$ cat config.mk
export PLATFORM = asap7
export DESIGN_NAME = uart_rx_frame_buffer
export DESIGN_NICKNAME = d
export VERILOG_FILES = /design/src/rtl/uart_pkg.sv /design/src/rtl/uart_sync_fifo.sv /design/src/rtl/uart_rx_frame_buffer.sv
export SDC_FILE = /design/constraint.sdc
export NUM_CORES = 1
export LEC_CHECK = 0
export BUFFER_PORTS_ARGS = -buffer_cell BUFx2_ASAP7_75t_R
export CAP_MARGIN = 40
export CORE_MARGIN = 2
export CORE_UTILIZATION = 40
export CORNER = TC
export DETAILED_ROUTE_END_ITERATION = 12
export PLACE_DENSITY = 0.67
export SYNTH_ARGS = -nofsm -noshare
export SYNTH_HDL_FRONTEND = slang
export SYNTH_SLANG_ARGS = --single-unit
$ cat constraint.sdc
# times in ps, capacitances in fF
create_clock -name clock -period 280 [get_ports clock]
set_input_delay 56 -clock clock [delete_from_list [all_inputs] [get_ports clock]]
set_output_delay 56 -clock clock [all_outputs]
set_load 0.5 [all_outputs]
$ cat src/rtl/uart_pkg.sv
// Shared UART definitions: error-bit positions and the receive entry layout
// used by both the RX frame buffer and the TX-side path.
package uart_pkg;

   localparam int ERR_PARITY = 0;
   localparam int ERR_START  = 1;
   localparam int ERR_STOP   = 2;

   localparam int DATA_W = 8;
   localparam int ERR_W  = 3;

   // One received frame: error flags above the data byte.
   typedef struct packed {
      logic [ERR_W-1:0]  err;
      logic [DATA_W-1:0] data;
   } rx_entry_t;

   // A framing problem is either a bad start bit or a bad stop bit.
   function automatic logic is_frame_err(input logic [ERR_W-1:0] e);
      return e[ERR_START] | e[ERR_STOP];
   endfunction

endpackage

$ cat src/rtl/uart_sync_fifo.sv
// Show-ahead synchronous FIFO. Pointers carry one extra wrap bit so that
// full (MSBs differ, rest equal) and empty (all equal) are unambiguous.
// A write while full is accepted only when a pop happens in the same cycle.
// Handshake: a write happens when wr_en_i is high and there is room (or a
// simultaneous pop frees one); a pop happens when rd_en_i is high and the
// FIFO is non-empty. clear_i overrides both and empties the FIFO.
module uart_sync_fifo #(
   parameter int WIDTH = 11,
   parameter int DEPTH = 8
) (
   input  logic                     clk_i,
   input  logic                     rst_ni,
   input  logic                     clear_i,
   input  logic                     wr_en_i,
   input  logic [WIDTH-1:0]         wr_data_i,
   input  logic                     rd_en_i,
   output logic [WIDTH-1:0]         rd_data_o,
   output logic                     full_o,
   output logic                     empty_o,
   output logic [$clog2(DEPTH):0]   level_o
);

   localparam int AW = $clog2(DEPTH);

   logic [WIDTH-1:0] mem_q [DEPTH];
   logic [AW:0]      wr_ptr_q, wr_ptr_d;
   logic [AW:0]      rd_ptr_q, rd_ptr_d;
   logic             do_wr;
   logic             do_rd;

   assign empty_o = (wr_ptr_q == rd_ptr_q);
   assign full_o  = (wr_ptr_q[AW] != rd_ptr_q[AW]) &&
                    (wr_ptr_q[AW-1:0] == rd_ptr_q[AW-1:0]);
   assign level_o = wr_ptr_q - rd_ptr_q;

   assign do_rd = rd_en_i & ~empty_o & ~clear_i;
   assign do_wr = wr_en_i & (~full_o | do_rd) & ~clear_i;

   // Head is visible without a register stage; zero when nothing is stored.
   assign rd_data_o = empty_o ? '0 : mem_q[rd_ptr_q[AW-1:0]];

   // Next pointer values, clear taking priority over any traffic.
   always_comb begin
      wr_ptr_d = wr_ptr_q;
      rd_ptr_d = rd_ptr_q;
      if (clear_i) begin
         wr_ptr_d = '0;
         rd_ptr_d = '0;
      end else begin
         if (do_wr) wr_ptr_d = wr_ptr_q + 1'b1;
         if (do_rd) rd_ptr_d = rd_ptr_q + 1'b1;
      end
   end

   // Pointer registers.
   always_ff @(posedge clk_i or negedge rst_ni) begin
      if (!rst_ni) begin
         wr_ptr_q <= '0;
         rd_ptr_q <= '0;
      end else begin
         wr_ptr_q <= wr_ptr_d;
         rd_ptr_q <= rd_ptr_d;
      end
   end

   // Storage array; contents need no reset since empty masks the head.
   always_ff @(posedge clk_i) begin
      if (do_wr) mem_q[wr_ptr_q[AW-1:0]] <= wr_data_i;
   end

endmodule

$ cat src/rtl/uart_rx_frame_buffer.sv
// Receive-side frame buffer behind the Duplex UART. Detects each rising
// edge of rx_done_flag, queues {error, data} into a show-ahead FIFO, keeps
// saturating parity/framing error counters and a sticky overflow flag.
module uart_rx_frame_buffer
   import uart_pkg::*;
#(
   parameter int DEPTH     = 8,
   parameter int ERR_CNT_W = 8
) (
   input  logic                       clock,
   input  logic                       reset_n,
   input  logic                       rx_done_flag,
   input  logic [7:0]                 rx_data,
   input  logic [2:0]                 rx_error,
   input  logic                       drop_errored,
   input  logic                       clear,
   input  logic                       rd_en,
   output logic                       rd_valid,
   output logic [7:0]                 rd_data,
   output logic [2:0]                 rd_err,
   output logic [$clog2(DEPTH):0]     level,
   output logic                       overflow,
   output logic [ERR_CNT_W-1:0]       parity_err_cnt,
   output logic [ERR_CNT_W-1:0]       frame_err_cnt
);

   logic                 s1_q, s2_q, s3_q;
   logic                 capture;
   logic                 store;
   logic                 push_req;
   logic                 pop;
   logic                 fifo_full;
   logic                 fifo_empty;
   logic                 overflow_q, overflow_d;
   logic [ERR_CNT_W-1:0] par_cnt_q, par_cnt_d;
   logic [ERR_CNT_W-1:0] frm_cnt_q, frm_cnt_d;
   rx_entry_t            wr_entry;
   rx_entry_t            head_entry;

   // One event per rising edge of the synchronized done level.
   assign capture  = s2_q & ~s3_q;
   assign store    = ~(drop_errored & (|rx_error));
   assign push_req = capture & store & ~clear;
   assign pop      = rd_en & ~fifo_empty & ~clear;

   assign wr_entry.err  = rx_error;
   assign wr_entry.data = rx_data;

   // Two-flop synchronizer plus history flop; clear deliberately leaves
   // these alone so a level that is still high does not fire again.
   always_ff @(posedge clock or negedge reset_n) begin
      if (!reset_n) begin
         s1_q <= 1'b0;
         s2_q <= 1'b0;
         s3_q <= 1'b0;
      end else begin
         s1_q <= rx_done_flag;
         s2_q <= s1_q;
         s3_q <= s2_q;
      end
   end

   // Overflow and error counter next-state; counters stick at all-ones.
   always_comb begin
      overflow_d = overflow_q;
      par_cnt_d  = par_cnt_q;
      frm_cnt_d  = frm_cnt_q;
      if (clear) begin
         overflow_d = 1'b0;
         par_cnt_d  = '0;
         frm_cnt_d  = '0;
      end else if (capture) begin
         if (rx_error[ERR_PARITY] && (par_cnt_q != '1))
            par_cnt_d = par_cnt_q + ERR_CNT_W'(1);
         if (is_frame_err(rx_error) && (frm_cnt_q != '1))
            frm_cnt_d = frm_cnt_q + ERR_CNT_W'(1);
         // A frame is lost only when full and no pop frees a slot.
         if (push_req && fifo_full && !pop)
            overflow_d = 1'b1;
      end
   end

   // Status registers.
   always_ff @(posedge clock or negedge reset_n) begin
      if (!reset_n) begin
         overflow_q <= 1'b0;
         par_cnt_q  <= '0;
         frm_cnt_q  <= '0;
      end else begin
         overflow_q <= overflow_d;
         par_cnt_q  <= par_cnt_d;
         frm_cnt_q  <= frm_cnt_d;
      end
   end

   uart_sync_fifo #(
      .WIDTH ($bits(rx_entry_t)),
      .DEPTH (DEPTH)
   ) u_fifo (
      .clk_i     (clock),
      .rst_ni    (reset_n),
      .clear_i   (clear),
      .wr_en_i   (push_req),
      .wr_data_i (wr_entry),
      .rd_en_i   (rd_en),
      .rd_data_o (head_entry),
      .full_o    (fifo_full),
      .empty_o   (fifo_empty),
      .level_o   (level)
   );

   assign rd_valid       = ~fifo_empty;
   assign rd_data        = head_entry.data;
   assign rd_err         = head_entry.err;
   assign overflow       = overflow_q;
   assign parity_err_cnt = par_cnt_q;
   assign frame_err_cnt  = frm_cnt_q;

endmodule

==> results of run 1 <==
[worst paths after layout]
path	slack [ps]	depth (start not counted)	to	startpoint
worst min-delay path	2	2	parity_err_cnt[5]	reset_n
worst min register to register	48	1	s2_q	s1_q
max in group asynchronous	236	2	u_fifo.rd_ptr_q[1]	reset_n
worst max-delay path	-105	7	rd_data[4]	u_fifo.rd_ptr_q[0]
worst max register to register	-40	10	u_fifo.mem_q[1][2]	u_fifo.rd_ptr_q[0]
min in group clock	6	2	u_fifo.mem_q[4][3]	rx_data[3]
[through the flow]
step | cells | TNS (ps) | area, µm² | power [mW] | hold WS, ps
after CTS | 966 | -3100 | 115 | 1.41 | 3.04
final | 974 | -4345 | 117 | 1.42 | 1.59
after global placement | 892 | -733 | 100 | 0.744 | 46.8
after detailed placement | 892 | -807 | 100 | 0.745 | 48.2
after global routing | 974 | -5088 | 117 | 1.45 | 1.41
after floorplan | 731 | -103 | 92.3 | 0.691 | 34.8
[layout make-up]
class | instances | share of cell area (%)
multi-input cells | 426 | 39.4
inverters | 101 | 3.84
clock inverters | 9 | 1.10
clock buffers | 23 | 4.58
flip-flops and latches | 116 | 31.0
repair buffers | 161 | 16.3
tie cells | 28 | 1.05
well taps | 110 | 2.74
[per-layer routing]
layer | routed length, µm | up-vias | part of all wire, %
M1 | - | 2732 | -
M2 | 882 | 4137 | 35
M3 | 1230 | 620 | 48
M4 | 375 | 59 | 15
M5 | 65 | 0 | 2.6
M6 | 0 | 0 | 0
M7 | 0 | - | 0
[Yosys cell counts, drive strengths merged]
library cell    n  area share, %
INV           101            4.9
DFFHQN         88             28
BUF            64            6.0
AND4           60            6.8
AO21           53            5.5
OA211          52            6.7
NAND2          47            4.6
OA21           37            4.2
OR3            35            3.4
OAI21          33            4.3
DFFASRHQN      28             12
AND3           23            2.2
OR4            19            2.2
AOI21          13            1.7
OR5            11            1.4
NOR2            8           0.78
OR2             6           0.58
XNOR2           5           0.91
AND5            4           0.52
NAND3           4            1.0
AND2            3           0.29
XOR2            3           0.53
FA              2           0.45
AO32            1           0.13
AOI211          1           0.19
NOR3            1           0.32
OA31            1           0.24
TIEHI           1          0.049
[where the power goes]
group	switching (mW)	internal [mW]
Sequential	0.0203	0.489
Combinational	0.114	0.136
Clock	0.240	0.423
[cell families after synthesis]
kind of cell	after synthesis	share of synthesized area [%]
other cells	1	0.0485
buf+inv	165	10.9
compound gates	191	22.9
flops	116	40.2
xor+xnor	8	1.44
simple gates	221	24.0
fa+ha+maj	2	0.453
[state kept, by name (all words and copies together) (netlist names)]
| register | cells |
|---|---|
| parity_err_cnt | 8 |
| u_fifo.wr_ptr_q | 4 |
| frame_err_cnt | 8 |
| s3_q | 1 |
| overflow | 1 |
| s1_q | 1 |
| u_fifo.rd_ptr_q | 4 |
| s2_q | 1 |
| u_fifo.mem_q | 88 |
[repair_timing]
item	in CTS	in global routing
cloned	19	3
hold buffers	4	0
pin swaps	35	14
resized for setup	90	18
setup buffers	19	8
endpoints found under the setup margin	95	113
endpoints found under the hold margin	30	0
[critical path, stage by stage (launching register included)]
cell	delay, ps
DFFASRHQNx1	66
BUFx6f	31
BUFx6f	28
NAND2x1	10
OA211x2	36
OR3x1	31
AND3x1	19
BUFx2	18
==> results.toml, run 1 <==
[clocking]
h-tree-depth = 4
cts_tree = "done"
clk_pin_slew_ps = 16
cts.sinks = 116
root_buffer = "BUFx4"
insertion_delay_ps = 85
cts_buffers = 17
clk_path_buf_depth = 2

[worst_setup_path]
arrival_ps = 329
start_kind = "register"
critPathRequiredTime_ps = 224
crit_fanout = 12
path_class = "register to output port"
worst_setup_path_end_kind = "output port"

[power]
power_density_mw_per_mm2 = 12200
leakagePower_nw = 129
vdd.ir_drop.worst_v = 0.00612

[routing]
wirelength_um = 2550
antenna_left = 0
drtPass1Iterations = 6
drt_iter0_drc = 194
num_vias = 7548
viasPerCell = 7.75
drc_errors = 0
wire_per_inst_um = 2.62

[grt]
grt_util_m3_pct = 16.2
grtUsagem4_pct = 3.33
first_global_vias = 6570
use_m2_pct = 18.9
gr-total-overflow = 0
grt_max_degree = 35
busiest_layer = "M2"
grt_pass1_wl_um = 3760
grt_use_total_pct = 8.26

[final_layout]
area_growth_pct = 29.7
n_fill_cell = 1073
final_common_cell = "INVx1"
fin_util_pct = 52.6
final_cell_mix = "98 x INVx1, 88 x DFFHQNx1, 58 x AND4x1"
regArea_um2 = 36.3
nets = 870
diodes = 0
multi_input_area_um2 = 46.1
final_layout_size_suffix_gt1_share_pct = 39.2

[synthesis]
ys_types = 35
ys_seq_elements = 116
synth_area_um2 = 90.2
avgSynthCellArea_um2 = 0.128
synth_warnings = 1
synth-seq-area-share_pct = 40.2
netlist_instances = 704

[timing]
period_minus_slack_ps = 385
setup_ws_ps = -105
fmax_mhz = 2600
tightest_slew_ps = 131
fin_skew_ps = 5.41
maxSlewHeadroom_pct = 59.2
period_share_pct = 137
finalSetupViolations = 112
drv_slew = 0
rsz0062_at_grt = "true"
hold_viol = 0

[floorplan]
io_pins = 50
die_area_um2 = 362
fp.dieH_um = 19.0
std_cell_rows = 55
die_w_um = 19.0
core_um2 = 222
initial_utilization_pct = 40.6

[hold_path]
min_path_type = "input port to async pin"

[place]
portBuffers = 49
gp_congestion = 0.566
hpwl_um = 1500
pre_cts_ws_ps = -18.8

[run_status]
status = "finished with violations"
violations = "negative setup slack"

[run]
cap_violations = 0
No activity file was read; power rests on OpenSTA's default activity.
==> run 2: changes to the inputs <==
--- a/config.mk
+++ b/config.mk
@@ -11,7 +11,7 @@
 export CORE_UTILIZATION = 40
 export CORNER = TC
 export DETAILED_ROUTE_END_ITERATION = 12
-export PLACE_DENSITY = 0.67
 export SYNTH_ARGS = -nofsm -noshare
 export SYNTH_HDL_FRONTEND = slang
 export SYNTH_SLANG_ARGS = --single-unit
+export TNS_END_PERCENT = 5
==> run 2 against run 1 <==
Net effect:
- the flow still finishes with violations (negative setup slack)
- fmax barely moved
- largest power group unchanged
- largest cell class unchanged
- first-iteration DRC count fell by 42%
- clock skew increased by 0.75 ps
- critical path type unchanged
==> results.toml, run 2 (synthesis results as in run 1) <==
[run_status]
status = "finished with violations"
violations = "negative setup slack"

[floorplan]
core_um2 = 222
die_w_um = 19.0
die_area_um2 = 362
initial_utilization_pct = 40.6
std_cell_rows = 55
io_pins = 50
fp.dieH_um = 19.0

[place]
hpwl_um = 1540
placed_cell_area_um2 = 101
portBuffers = 49
gp_congestion = 0.571

[final_layout]
regArea_um2 = 36.3
final_common_cell = "INVx1"
n_fill_cell = 1111
design_area_um2 = 108
final_cell_mix = "101 x INVx1, 88 x DFFHQNx1, 60 x AND4x1"
area_growth_pct = 19.9
final_layout_size_suffix_gt1_share_pct = 34.9
nets = 831
diodes = 0
multi_input_area_um2 = 44.3
largest_reg_flops = 88

[worst_setup_path]
critPathRequiredTime_ps = 224
path_class = "register to output port"
start_kind = "register"
r2r_slack_ps = -18
crit_fanout = 13
arrival_ps = 329
worst_setup_path_end_kind = "output port"

[clocking]
postCtsSetupBuffers = 0
insertion_delay_ps = 83
clk_path_buf_depth = 2
cts_buffers = 17
clk_pin_slew_ps = 16
root_buffer = "BUFx4"
cts.sinks = 116
h-tree-depth = 4
cts_tree = "done"

[timing]
maxSlewHeadroom_pct = 59.9
fin_skew_ps = 6.16
tightest_slew_ps = 128
setup_tns_ps = -2105
rsz0062_at_grt = "true"
setup_ws_ps = -105
period_minus_slack_ps = 385
finalSetupViolations = 96
period_share_pct = 137
hold_viol = 0
fmax_mhz = 2600
drv_slew = 0

[run]
cap_violations = 0

[power]
pwr-share-clk_pct = 44.6
swShare_pct = 26.2
leakagePower_nw = 108
power.net_switching_mw = 0.350
p_seq_share_pct = 38.0
vdd.ir_drop.worst_v = 0.00388
power_density_mw_per_mm2 = 12400
power.internal_mw = 0.988
p_comb_share_pct = 17.4

[routing]
wirelength_um = 2110
antenna_left = 0
drtPass1Iterations = 4
drc_errors = 0
wire_per_inst_um = 2.25
num_vias = 6981
viasPerCell = 7.47
drt_iter0_drc = 113

[hold_path]
min_path_type = "input port to async pin"

[grt]
grt_use_total_pct = 6.93
grt_max_degree = 29
gr-total-overflow = 0
grt_pass1_wl_um = 3260
first_global_vias = 6516
run 2: per-layer routing:
layer | track usage (%) | part of all wire [%] | wire length [µm] | vias up
M7 | 0 | 0 | 0 | -
M1 | - | - | - | 2648
M2 | 14.7 | 38 | 795 | 3864
M5 | 1.82 | 2.5 | 52 | 0
M6 | 0 | 0 | 0 | 0
M4 | 2.19 | 8.5 | 180 | 58
M3 | 14.8 | 51 | 1080 | 411
run 2: worst paths after layout:
kind | start | to | cells past startpoint
min | reset_n | frame_err_cnt[3] | 2
min reg2reg | s1_q | s2_q | 1
max in group asynchronous | reset_n | u_fifo.wr_ptr_q[0] | 2
min in group clock | rx_done_flag | s1_q | 3
max | u_fifo.rd_ptr_q[0] | rd_err[2] | 7
max reg2reg | u_fifo.rd_ptr_q[0] | u_fifo.mem_q[6][6] | 8
run 2: per-stage QoR:
stage	setup slack, ps	instances	hold slack [ps]	total power [mW]	utilization [%]
6_report	-105	935	4.82	1.34	48.7
5_1_grt	-117	935	2.58	1.37	48.7
4_1_cts	-105	934	5.73	1.34	48.6
3_5_place_dp	-15.9	899	47.2	0.745	45.4
3_3_place_gp	-13.0	899	47.6	0.743	45.4
2_1_floorplan	-7.28	731	34.8	0.691	-
run 2: cell type report:
cell class              count  share of cell area (%)
multi-input cells         422                    41.0
flip-flops and latches    116                    33.6
repair buffers            126                    11.9
clock buffers              23                    4.48
inverters                 101                    4.10
well taps                 110                    2.97
tie cells                  28                    1.13
clock inverters             9                   0.863
run 2: power groups by stage:
stage | logic (mW) | clock network [mW] | registers, mW
final | 0.233 | 0.597 | 0.509
after global routing | 0.244 | 0.618 | 0.510
after CTS | 0.232 | 0.599 | 0.509
after detailed placement | 0.223 | 0 | 0.522
after global placement | 0.222 | 0 | 0.521
after floorplan | 0.172 | 0 | 0.520
run 2: critical path, stage by stage (launching register included):
cell	delay [ps]
DFFASRHQNx1	67
BUFx6f	32
BUFx12f	25
NAND2x1	8
OA211x2	37
OR3x1	33
AND3x1	19
BUFx2	19
run 2: timing repair:
action,4_1_cts,5_1_grt
pin swaps,19,7
setup endpoints to repair,103,107
gates cloned,0,1
endpoints found under the hold margin,29,0
resized for setup,19,1
hold buffers,3,0
==> run 3: changes to the inputs <==
==> constraint.sdc (replaced) <==
# times in ps, capacitances in fF
create_clock -name clock -period 280 [get_ports clock]
set_input_delay 56 -clock clock [delete_from_list [all_inputs] [get_ports clock]]
set_output_delay 56 -clock clock [all_outputs]
set_load 1 [all_outputs]
==> run 3 against run 2 <==
Net effect:
- the flow still finishes with violations (negative setup slack)
- final area rose by 1.2%
- first-iteration DRC count increased by 76%
- via count is 1.2% lower
- count of clock-buffer cells in the layout decreased by 3
- clock skew is 0.27 ps lower
- combinational power is 2% higher
- non-clock buffer count is 3 higher
- largest power group unchanged
==> results.toml, run 3 (synthesis results as in run 1) <==
[timing]
fmax_mhz = 2590
fin_skew_ps = 5.89
finalSetupViolations = 100
period_share_pct = 138
hold_viol = 0
drv_slew = 0
rsz0062_at_grt = "true"
tightest_slew_ps = 136
setup_ws_ps = -106
maxSlewHeadroom_pct = 57.4
period_minus_slack_ps = 386

[final_layout]
final_layout_size_suffix_gt1_share_pct = 35.6
n_fill_cell = 1121
final_cells = 938
area_growth_pct = 21.3
diodes = 0
final_common_cell = "INVx1"
nets = 834
fin_util_pct = 49.3
design_area_um2 = 109
final_cell_mix = "99 x INVx1, 88 x DFFHQNx1, 60 x AND4x1"
largest_reg_flops = 88

[worst_setup_path]
path_class = "register to output port"
worst_setup_path_end_kind = "output port"
crit_fanout = 21
start_kind = "register"
rr_worst_depth = 8
arrival_ps = 330
critPathRequiredTime_ps = 224
r2r_slack_ps = -24

[run]
cap_violations = 0

[clocking]
root_buffer = "BUFx4"
cts_tree = "done"
cts_buffers = 17
cts.sinks = 116
h-tree-depth = 4
clk_path_buf_depth = 2
insertion_delay_ps = 85
clk_pin_slew_ps = 16

[power]
leakagePower_nw = 109
power_density_mw_per_mm2 = 12400
power_mw = 1.36
vdd.ir_drop.worst_v = 0.00366

[place]
portBuffers = 49
gp_congestion = 0.558
place_inst = 903
placed_cell_area_um2 = 101
hpwl_um = 1560

[routing]
viasPerCell = 7.36
num_vias = 6900
wire_per_inst_um = 2.26
drtPass1Iterations = 4
drt_iter0_drc = 199
antenna_left = 0
wirelength_um = 2120
drc_errors = 0

[floorplan]
die_w_um = 19.0
io_pins = 50
core_um2 = 222
initial_utilization_pct = 40.6
std_cell_rows = 55
fp.dieH_um = 19.0
die_area_um2 = 362

[grt]
grt_use_total_pct = 7.00
first_global_vias = 6305
gr-total-overflow = 0
grt_pass1_wl_um = 3290
grt_max_degree = 36

[run_status]
violations = "negative setup slack"
status = "finished with violations"

[hold_path]
min_path_type = "input port to async pin"
run 3: through the flow:
stage	hold WS (ps)	TNS, ps	setup slack [ps]
final	4.63	-2532	-106
after CTS	4.00	-2085	-105
after floorplan	34.8	-317	-7.28
after global routing	0.907	-3242	-118
after global placement	47.7	-663	-16.1
after detailed placement	47.3	-834	-19.7
run 3: cell type report:
cell class	count	area [µm²]	area share, %
well taps	110	3.21	2.93
inverters	101	4.45	4.06
clock buffers	20	4.45	4.06
multi-input cells	422	44.5	40.7
clock inverters	12	2.10	1.92
tie cells	28	1.22	1.12
flip-flops and latches	116	36.3	33.2
repair buffers	129	13.2	12.1
run 3: worst paths after layout:
check | from | to
worst min-delay path | reset_n | frame_err_cnt[4]
worst min register to register | s1_q | s2_q
worst max-delay path | u_fifo.rd_ptr_q[0] | rd_data[5]
max in group asynchronous | reset_n | parity_err_cnt[6]
min in group clock | rx_done_flag | s1_q
worst max register to register | u_fifo.rd_ptr_q[0] | u_fifo.mem_q[1][7]
run 3: metal layers:
layer,share of wire [%],track usage (%),wire length [µm]
M3,51,14.3,1070
M7,0,0,0
M4,9.3,2.49,197
M6,0,0,0
M5,1.7,1.49,36
M2,38,15.7,809
run 3: repair_timing:
item,CTS,global route
hold endpoints to repair,29,0
pin swaps,27,13
gates resized for setup,22,5
setup buffers,0,0
endpoints found under the setup margin,105,109
hold buffers,3,0
run 3: report_power, final:
group | total (mW) | switching [mW] | internal, mW
Combinational | 0.237 | 0.109 | 0.128
Clock | 0.612 | 0.250 | 0.363
Sequential | 0.509 | 0.0204 | 0.488
run 3: worst max-delay path, stage by stage, from the launching register on:
cell         delay, ps
DFFASRHQNx1         68
BUFx6f              33
BUFx12f             26
NAND2x1             10
OA211x2             37
OR3x1               30
AND3x1              17
BUFx2               19
